File: src/rtl/chroma_calib_ctrl.sv
// chroma_calib_ctrl: averages box HSV over 2^FRAMES_LOG2 frames into the chroma-key nominal settings.
// Optional macro CHROMA_CAL_SPREAD_EN also derives range_out from the sampled H spread.
module chroma_calib_ctrl #(
  parameter int BOX_X         = 504,
  parameter int BOX_Y         = 376,
  parameter int BOX_LOG2_W    = 4,
  parameter int BOX_LOG2_H    = 4,
  parameter int FRAMES_LOG2   = 2,
  parameter int H_DEFAULT     = 85,
  parameter int S_DEFAULT     = 94,
  parameter int V_DEFAULT     = 202,
  parameter int RANGE_DEFAULT = 50
`ifdef CHROMA_CAL_SPREAD_EN
  ,parameter int RANGE_MARGIN = 8
`endif
) (
  input  logic        clk,
  input  logic        rst,
  input  logic        vsync,
  input  logic [10:0] hcount,
  input  logic [9:0]  vcount,
  input  logic [23:0] hsv_in,
  input  logic        cal_start,
  output logic [7:0]  h_nom,
  output logic [7:0]  s_nom,
  output logic [7:0]  v_nom,
  output logic [7:0]  range_out,
  output logic        cal_load,
  output logic        busy
);
  localparam int SH = BOX_LOG2_W + BOX_LOG2_H + FRAMES_LOG2;
  localparam int AW = 8 + SH;
  localparam int FW = FRAMES_LOG2 > 0 ? FRAMES_LOG2 : 1;
  localparam logic [FW-1:0] LAST_FRAME = FW'((1 << FRAMES_LOG2) - 1);
  localparam logic [11:0] X_LO = 12'(BOX_X);
  localparam logic [11:0] X_HI = 12'(BOX_X + (1 << BOX_LOG2_W));
  localparam logic [10:0] Y_LO = 11'(BOX_Y);
  localparam logic [10:0] Y_HI = 11'(BOX_Y + (1 << BOX_LOG2_H));
  typedef enum logic [1:0] {IDLE, ARM, ACCUM, LOAD} state_t;
  state_t state_q;
  logic vsync_q;
  logic [FW-1:0] frame_cnt_q;
  logic [AW-1:0] h_acc_q, s_acc_q, v_acc_q;
  logic vsync_fall, in_box;
  assign vsync_fall = !vsync && vsync_q;
  assign in_box = {1'b0, hcount} >= X_LO && {1'b0, hcount} < X_HI &&
                  {1'b0, vcount} >= Y_LO && {1'b0, vcount} < Y_HI;
  assign busy = state_q != IDLE;
`ifdef CHROMA_CAL_SPREAD_EN
  logic [7:0] h_min_q, h_max_q, h_half;
  logic [8:0] range_sum;
  assign h_half = (h_max_q - h_min_q) >> 1;
  assign range_sum = {1'b0, h_half} + 9'(RANGE_MARGIN);
`endif
  always_ff @(posedge clk or posedge rst) begin
    if (rst) begin
      state_q     <= IDLE;
      vsync_q     <= 1'b0;
      frame_cnt_q <= '0;
      h_acc_q     <= '0;
      s_acc_q     <= '0;
      v_acc_q     <= '0;
      h_nom       <= 8'(H_DEFAULT);
      s_nom       <= 8'(S_DEFAULT);
      v_nom       <= 8'(V_DEFAULT);
      range_out   <= 8'(RANGE_DEFAULT);
      cal_load    <= 1'b0;
`ifdef CHROMA_CAL_SPREAD_EN
      h_min_q     <= 8'hff;
      h_max_q     <= 8'h00;
`endif
    end else begin
      vsync_q  <= vsync;
      cal_load <= 1'b0;
      case (state_q)
        IDLE: if (cal_start) state_q <= ARM;
        ARM: if (vsync_fall) begin
          state_q     <= ACCUM;
          frame_cnt_q <= '0;
          h_acc_q     <= '0;
          s_acc_q     <= '0;
          v_acc_q     <= '0;
`ifdef CHROMA_CAL_SPREAD_EN
          h_min_q     <= 8'hff;
          h_max_q     <= 8'h00;
`endif
        end
        ACCUM: if (vsync_fall) begin
          if (frame_cnt_q == LAST_FRAME) begin
            state_q  <= LOAD;
            cal_load <= 1'b1;
            h_nom    <= h_acc_q[AW-1:SH];
            s_nom    <= s_acc_q[AW-1:SH];
            v_nom    <= v_acc_q[AW-1:SH];
`ifdef CHROMA_CAL_SPREAD_EN
            range_out <= range_sum[8] ? 8'hff : range_sum[7:0];
`endif
          end else frame_cnt_q <= frame_cnt_q + 1'b1;
        end else if (in_box) begin
          h_acc_q <= h_acc_q + AW'(hsv_in[23:16]);
          s_acc_q <= s_acc_q + AW'(hsv_in[15:8]);
          v_acc_q <= v_acc_q + AW'(hsv_in[7:0]);
`ifdef CHROMA_CAL_SPREAD_EN
          h_min_q <= hsv_in[23:16] < h_min_q ? hsv_in[23:16] : h_min_q;
          h_max_q <= hsv_in[23:16] > h_max_q ? hsv_in[23:16] : h_max_q;
`endif
        end
        LOAD: state_q <= IDLE;
        default: state_q <= IDLE;
      endcase
    end
  end
endmodule

File: config.mk
export PLATFORM = asap7
export DESIGN_NAME = chroma_calib_ctrl
export DESIGN_NICKNAME = d
export VERILOG_FILES = /design/src/rtl/chroma_calib_ctrl.sv
export SDC_FILE = /design/constraint.sdc
export NUM_CORES = 1
export LEC_CHECK = 0
export BUFFER_PORTS_ARGS = -buffer_cell BUFx2_ASAP7_75t_R
export CORE_UTILIZATION = 59
export CORNER = TC
export CTS_CLUSTER_DIAMETER = 15
export CTS_CLUSTER_SIZE = 25
export DETAILED_ROUTE_END_ITERATION = 8
export PLACE_DENSITY = 0.94
export SLEW_MARGIN = 20
export SYNTH_ARGS = -nofsm -noshare
export SYNTH_HDL_FRONTEND = slang
export SYNTH_SLANG_ARGS = --single-unit
File: constraint.sdc
# times in ps, capacitances in fF
create_clock -name clk -period 500 [get_ports clk]
set_input_delay 50 -clock clk [delete_from_list [all_inputs] [get_ports clk]]
set_output_delay 50 -clock clk [all_outputs]
set_load 0.5 [all_outputs]
# Yosys cells after proc, flatten, opt, wreduce, memory -nomap -nowiden
# Index checks and enable logic that the tools add are counted.
[classes]
n_mux = 22
addsub = 4
n_eq_ne = 11
order_cmp = 4
n_reduce_logical = 12
[op_table]
columns = ["op", "count"]
rows = [
  ["$mux W18", 7],
  ["$pmux W18 S2", 3],
  ["$add A18 B8 Y18", 3],
  ["$mux W2", 7],
  ["$ne A2 B2 Y1 const B", 7],
  ["$reduce_and A4 Y1", 3],
  ["$ge A11 B9 Y1 const B", 1],
  ["$lt A11 B10 Y1 const B", 1],
  ["$ge A10 B9 Y1 const B", 1],
  ["$lt A10 B9 Y1 const B", 1],
  ["$pmux W2 S4", 1],
  ["$eq A2 B2 Y1 const B", 3],
  ["$logic_and A1 B1 Y1", 4],
  ["$pmux W2 S2", 1],
  ["$reduce_bool A2 Y1", 2],
  ["$mux W1", 3],
  ["$reduce_and A3 Y1", 1],
  ["$add A2 B1 Y2 const B", 1],
  ["$eq A2 B1 Y1 const B", 1],
  ["$logic_not A2 Y1", 1],
  ["$logic_not A1 Y1", 1],
]
[totals]
out_inout_bits = 34
wordCells = 63
ff_bits = 84

# Logic depth before layout (Yosys ltp)
# Gate-level depths: netlist of run 1.
[logic_depth]
depth_word = 7
mapped_depth = 12

# Worst setup path after synthesis of run 1
# No wires, ideal clock.
[synth_path]
kind = "flip-flop to flip-flop"
from = "register h_acc_q[0]"
to = "register h_acc_q[9]"
arrival_ps = 385.7
required_time_ps = 491.5
setup_slack_ps = 105.8
path_stages_with_launch = 13
setup_ps = 8.5
period_less_slack_ps = 394.2
path_cell_list = "DFFASRHQNx1 -> INVx1 -> AND2x2 -> FAx1 -> INVx1 -> MAJx2 -> AO221x1 -> AO22x1 -> AO22x1 -> NAND2x1 -> BUFx2 -> OAI21x1 -> OA211x2"
[synth_via]
elab_chain_len = 4
[synth_rtl]
columns = ["item", "line_no", "text"]
rows = [
  ["from (decl)", "43", "logic [AW-1:0] h_acc_q, s_acc_q, v_acc_q;"],
  ["from (signal assigned)", "100", "h_acc_q <= h_acc_q + AW'(hsv_in[23:16]);"],
  ["$add A18 B8 Y18", "100", ""],
  ["$mux W18", "99", "end else if (in_box) begin"],
  ["$mux W18", "88", "ACCUM: if (vsync_fall) begin"],
  ["$pmux W18 S2", "75", "case (state_q)"],
]
# No other way between the ends. The select of a mux whose other input is x is not followed.
# A chain may end at the register's enable or synchronous reset.

# Worst setup path after layout of run 1
[layout_path]
from = "register h_acc_q[0]"
to = "register h_acc_q[14]"
# Same word-level chain as after synthesis.

==> out/qor.txt, run 1 <==
===========================================================================
Placed cell area                                                88.15 sq um
Count of synthesis-stage warnings from yosys                              1
Mapped Cells                                                            570
Chip Height                                                        13.49 um
Max-Slew Margin vs Limit                                             0.4489
Area growth, synth to finish                                         15.99%
Share of Yosys cell area claimed by the top area cell type           0.4090
Final setup vio count                                                     0
Number of global-route vias before repair                              5414
Unrepaired setup endpoints after global routing                       false
Count of pins on the block boundary                                      83
Tcrit/Tclk final                                                     0.8632
FILL cells                                                              649
Status                                                            completed
Ys async rst share                                                    1.000
Largest driver fanout on the critical path                               16
Total negative slack for setup checks                                  0 ps
Clock period minus final worst setup slack                         431.6 ps
Post-synthesis average cell area                               0.1366 sq um
H-tree levels                                                             3
Worst min-delay path class                                     input pin to asynchronous set/reset pin
Later-pin clock latency in the skew report                            66 ps
Post-detailed-route DRC marker count                                      0
Highest ir drop seen on vdd                                        1.759 mV
Primary flip-flop cell chosen by synthesis mapping             DFFASRHQNx1_ASAP7_75t_R
Routed wire length on M4                                             154 um
Maximum clock rate                                                2.317 GHz
Die Span X                                                         13.49 um
M3 wirelength from detailed routing                                  746 um
Count of cells resized by post-cts repair                                 0
Port Buffers                                                             68
Worst slew pin tran                                                176.3 ps
Area taken by flip-flops and latches                            31.84 sq um
Std cell rows                                                            42
Clock buffer count from CTS                                               9
Die area                                                        181.9 sq um
Category of the most critical setup path                       register to register
Worst setup skew after layout                                      4.187 ps
Buffer type at the clock tree root                             BUFx4_ASAP7_75t_R
Total number of vias                                                   5655
Synth top cells by count                                       89 x INVx1_ASAP7_75t_R, 84 x DFFASRHQNx1_ASAP7_75t_R, 40 x NAND2x1_ASAP7_75t_R, 36 x OA21x2_ASAP7_75t_R, 35 x AND3x1_ASAP7_75t_R
Fraction of final layout cells sized beyond drive strength 1         0.3278
Area of the placeable core                                      129.8 sq um
Final Routed Wirelength                                            1.431 mm
TritonRoute pass-1 iters                                                  4
Leading post-synthesis cells by cell area                      DFFASRHQNx1_ASAP7_75t_R 41%, XNOR2x2_ASAP7_75t_R 6.2%, INVx1_ASAP7_75t_R 5.0%, OA21x2_ASAP7_75t_R 4.7%, NAND2x1_ASAP7_75t_R 4.5%
Seq cells post-synth                                                     84
Avg WL per Cell                                                    1.760 um
Endpoint arrival time on the critical path                           479 ps
CTS tree                                                               done
Post-route standard cell area excluding fillers                 90.31 sq um
Critical path, cell by cell                                    INVx1 > AND2x2 > FAx1 > INVx1 > MAJx2 > AO221x1 > AO22x1 > AO22x1 > NAND2x1 > OR3x1 > AND3x1
Wire length of the first global-routing pass                       2.363 mm
DRC marker count from the first detailed-route iteration                160
M2 Wirelength                                                        469 um
Endpoint required time on the critical path                          548 ps
Startpoint type of the worst setup path                            register
Sequential area share after synthesis                                0.4090
Net count reported at finish                                            776
Final hold violations                                                     0
Antenna fix cells                                                         0
Yosys top cell by area                                         DFFASRHQNx1_ASAP7_75t_R
Multi-input gate area in the final layout                       40.28 sq um
Overall overflow remaining after global route                             0
Post-detailed-route via-to-cell ratio                                 6.956
Total global-route track usage                                      0.09924
Maximum buffer depth of the clock tree                                    2
Peak per-stage delay on the critical path                             66 ps
Sinks on the clock net                                                   84
Total count of max-transition violations in the final report              0
Static leakage                                                     66.19 nW
Worst-case hold slack                                              16.52 ps
Starting density of the core                                         0.5997
Max-cap check violation count                                             0
Cell area after technology mapping                              77.86 sq um
Number of unique standard cell types used by synthesis                   35
Pin count of the biggest net entering global routing                     56
PwrDens                                                        5202 mW/mm^2
Antenna viol nets, final                                                  0
Critical path buffer and inverter count                                   2
RD Place Congestion                                                  0.5439
Worst path top cell family by delay                            simple AND/OR/NAND/NOR gates
Slowest cell on the critical path                              NAND2x1_ASAP7_75t_R
CP endpoint kind                                                   register
Cell with the most instances after synthesis                   INVx1_ASAP7_75t_R
Worst-path clk slew                                                   28 ps
DP Wirelength                                                      1.074 mm
===========================================================================
==> state kept, by name, summed over array words and instances (netlist names) <==
register	flops
h_nom	8
vsync_q	1
s_nom	8
cal_load	1
s_acc_q	18
v_nom	8
h_acc_q	18
frame_cnt_q	2
state_q	2
v_acc_q	18
==> final timing paths <==
check / cells after the start / startpoint / to / slack (ps)
max: 11 / h_acc_q[0] / h_acc_q[14] / 68
min reg2reg: 1 / v_acc_q[1] / v_acc_q[1] / 57
max in group asynchronous: 3 / rst / v_acc_q[7] / 359
min in group clk: 3 / hsv_in[8] / s_acc_q[0] / 20
max reg2reg: 11 / h_acc_q[0] / h_acc_q[14] / 68
min: 2 / rst / h_acc_q[7] / 17
==> worst register-to-register path: stages (launching register included) <==
cell	delay, ps
DFFASRHQNx1_ASAP7_75t_R	65
INVx1_ASAP7_75t_R	22
AND2x2_ASAP7_75t_R	28
FAx1_ASAP7_75t_R	29
INVx1_ASAP7_75t_R	18
MAJx2_ASAP7_75t_R	34
AO221x1_ASAP7_75t_R	34
AO22x1_ASAP7_75t_R	29
AO22x1_ASAP7_75t_R	28
NAND2x1_ASAP7_75t_R	66
OR3x1_ASAP7_75t_R	37
AND3x1_ASAP7_75t_R	25
==> stage by stage <==
stage,cells,worst slack [ps],power [mW],utilization
6_report,813,68.38,0.4698,0.6956
5_1_grt,813,52.65,0.4876,0.6956
4_1_cts,812,71.17,0.4710,0.6951
3_5_place_dp,795,75.72,0.3440,0.6790
3_3_place_gp,795,86.91,0.3391,0.6790
2_1_floorplan,660,105.8,0.3059,-
==> cells in the final DEF, fill, tap and decap left out, drive strengths merged, types with 4 or more instances in the layout <==
cell / synthesis / final
INV: 89 / 93
BUF: 24 / 88
TIEHI: 1 / 87
DFFASRHQN: 84 / 84
NAND2: 40 / 40
OA21: 36 / 36
AND3: 35 / 35
AND2: 32 / 32
XNOR2: 31 / 31
OAI21: 30 / 30
AO21: 26 / 26
OR3: 24 / 24
AO22: 14 / 14
OR2: 14 / 14
MAJ: 13 / 13
OA211: 13 / 13
NOR2: 11 / 11
AOI21: 8 / 8
AND4: 8 / 8
AO221: 7 / 7
OR4: 6 / 6
TIELO: 1 / 5
XOR2: 4 / 4
==> per-layer routing <==
layer,share of wire,up-vias,global-route usage
M6,0,0,0
M5,0.043,0,0.03832
M1,-,2117,-
M3,0.52,364,0.2122
M7,0,-,0
M4,0.11,54,0.02694
M2,0.33,3120,0.2079
==> kinds of logic (layout without fill, tap and decap cells) <==
group,Yosys count,count (layout),share of synthesized area
xor+xnor,35,35,0.07228
compound gates,141,141,0.2056
buf+inv,113,182,0.07247
fa+ha+maj,16,16,0.02978
flops,84,84,0.4090
simple gates,179,179,0.2097
other cells,2,92,0.001124
==> what timing repair did <==
item,in CTS,in global routing
hold buffers,1,1
setup endpoints to repair,0,0
hold endpoints to repair,1,1
setup buffers,0,0
==> where the power goes <==
part	total (mW)	switching, mW	leakage [nW]	internal [mW]
clock network	0.129	0.0756	2.25	0.0538
logic	0.154	0.0779	51.0	0.0759
registers	0.186	0.0179	13.0	0.169
==> final cells by class <==
class,instances,area share
clock buffer,11,0.01437
multi-input combinational,371,0.4461
tie,92,0.04456
clock inverter,5,0.007911
sequential,84,0.3526
inverter,89,0.04343
timing repair buffer,77,0.06393
tap,84,0.02712
Note: power is estimated with default switching activity, not from simulation.
==> run 2: changes to the inputs <==
CORE_UTILIZATION = 57   (was 59)
PLACE_DENSITY = 0.92   (was 0.94)
==> run 2 against run 1 <==
Against the previous run: clock power down 5%; power fell by 1.5%; clock-buffer cell count grew 2; die area is 3.0% higher; flip-flop and latch count did not move; combinational power is essentially flat; critical endpoint unchanged.
==> out/qor.txt, run 2 (synthesized netlist as in run 1, its figures left out) <==
===========================================================================
Status                                                            completed
Port Buffers                                                             68
CTS tree                                                               done
Highest ir drop seen on vdd                                        1.570 mV
Total global-route track usage                                      0.09012
Tcrit/Tclk final                                                     0.8697
Most frequent cells in the layout                              88 x INVx1_ASAP7_75t_R, 87 x TIEHIx1_ASAP7_75t_R, 84 x DFFASRHQNx1_ASAP7_75t_R
Post-detailed-route DRC marker count                                      0
Overall overflow remaining after global route                             0
CP endpoint kind                                                   register
Maximum buffer depth of the clock tree                                    2
Worst min-delay path class                                     input pin to register
Worst-path clk slew                                                   26 ps
Max-Slew Margin vs Limit                                             0.3789
Number of cells traversed by the worst hold path                          2
Final hold violations                                                     0
Number of cells on the worst reg-to-reg path                             11
Most common cell after layout, fill and taps aside             INVx1_ASAP7_75t_R
Worst hold start                                                      vsync
Antenna viol nets, final                                                  0
Area of the placeable core                                      131.7 sq um
Antenna fix cells                                                         0
RD Place Congestion                                                  0.5368
Largest registers in the final layout                          h_acc_q: 18 flops, s_acc_q: 18 flops, v_acc_q: 18 flops
Category of the most critical setup path                       register to register
Destination of the worst hold path                                  vsync_q
FF-to-FF setup slack                                                  65 ps
Die Span X                                                         13.69 um
Total negative slack for setup checks                                  0 ps
DRC marker count from the first detailed-route iteration                 92
Total number of vias                                                   5562
Avg WL per Cell                                                    1.699 um
Final setup vio count                                                     0
Endpoint arrival time on the critical path                           482 ps
Starting density of the core                                         0.5914
Final Routed Wirelength                                            1.378 mm
Chip Height                                                        13.69 um
DP Wirelength                                                      1.045 mm
Multi-input gate area in the final layout                       40.28 sq um
Die area                                                        187.3 sq um
Startpoint type of the worst setup path                            register
Max-cap check violation count                                             0
H-tree levels                                                             3
FILL cells                                                              632
Std cell rows                                                            42
Wire length of the first global-routing pass                       2.289 mm
Number of global-route vias before repair                              5203
Count of pins on the block boundary                                      83
Clock period minus final worst setup slack                         434.8 ps
Largest driver fanout on the critical path                               16
Worst setup path startpoint                                      h_acc_q[0]
Net count reported at finish                                            775
Area growth, synth to finish                                         15.39%
Later-pin clock latency in the skew report                            65 ps
Worst slew pin tran                                                198.8 ps
Pin count of the biggest net entering global routing                     57
Overall Power                                                      462.8 uW
TritonRoute pass-1 iters                                                  4
PwrDens                                                        5151 mW/mm^2
R2R Path Start                                                   h_acc_q[0]
Sinks on the clock net                                                   84
Unrepaired setup endpoints after global routing                       false
Endpoint required time on the critical path                          547 ps
R2R Path End                                                    h_acc_q[14]
Total count of max-transition violations in the final report              0
Clock buffer count from CTS                                               9
Buffer type at the clock tree root                             BUFx4_ASAP7_75t_R
Post-detailed-route via-to-cell ratio                                 6.858
Area taken by flip-flops and latches                            31.84 sq um
Static leakage                                                     65.75 nW
Worst setup skew after layout                                      4.337 ps
Maximum clock rate                                                2.300 GHz
Fraction of final layout cells sized beyond drive strength 1         0.3260
===========================================================================
-- run 2: layer usage --
| layer | global-route usage | vias to the layer above | wire (um) |
|---|---|---|---|
| M1 | - | 2114 | - |
| M2 | 0.2037 | 3013 | 493 |
| M3 | 0.1797 | 380 | 683 |
| M4 | 0.02288 | 55 | 139 |
| M5 | 0.03622 | 0 | 62 |
| M6 | 0 | 0 | 0 |
| M7 | 0 | - | 0 |
-- run 2: critical path: stages, from the launching register on --
cell and delay [ps]:
DFFASRHQNx1_ASAP7_75t_R 64, INVx1_ASAP7_75t_R 21, AND2x2_ASAP7_75t_R 28, FAx1_ASAP7_75t_R 29
INVx1_ASAP7_75t_R 18, MAJx2_ASAP7_75t_R 34, AO221x1_ASAP7_75t_R 35, AO22x1_ASAP7_75t_R 29
AO22x1_ASAP7_75t_R 28, NAND2x1_ASAP7_75t_R 68, OR3x1_ASAP7_75t_R 34, AND3x1_ASAP7_75t_R 24
-- run 2: repair_timing --
action	4_1_cts	5_1_grt
setup endpoints to repair	0	0
endpoints found under the hold margin	1	0
gates resized for setup	0	0
setup buffers	0	0
hold buffers	1	0
-- run 2: how the worst max path moves through the flow --
stage | endpoint | slack (ps) | depth (start not counted)
after floorplan | h_acc_q[9] | 106 | 12
after global placement | h_acc_q[17] | 87 | 11
after detailed placement | h_acc_q[14] | 73 | 11
after CTS | h_acc_q[14] | 71 | 11
after global routing | h_acc_q[10] | 50 | 11
final | h_acc_q[14] | 65 | 11
-- run 2: through the flow --
stage                       util  setup WS (ps)  instance area, sq um  hold slack [ps]  cells
final                     0.6824          65.15                 89.84            4.450    811
after global routing      0.6824          50.49                 89.84            1.345    811
after CTS                 0.6824          71.05                 89.84            3.310    811
after detailed placement  0.6691          73.28                 88.09            58.61    795
after global placement    0.6691          86.95                 88.09            56.00    795
after floorplan                -          105.8                 81.79            39.62    660
-- run 2: report_power, final --
part	switching, mW	internal (mW)	leakage, nW	total, mW
combinational	0.0768	0.0758	50.7	0.153
clock	0.0678	0.0555	2.08	0.123
sequential	0.0181	0.169	13.0	0.187
-- run 2: final cells by class --
cell class,instances,share of cell area
inverters,89,0.04365
clock buffers,13,0.01639
multi-input cells,371,0.4484
flip-flops and latches,84,0.3544
well taps,84,0.02726
tie cells,92,0.04479
repair buffers,76,0.06280
clock inverters,2,0.002272
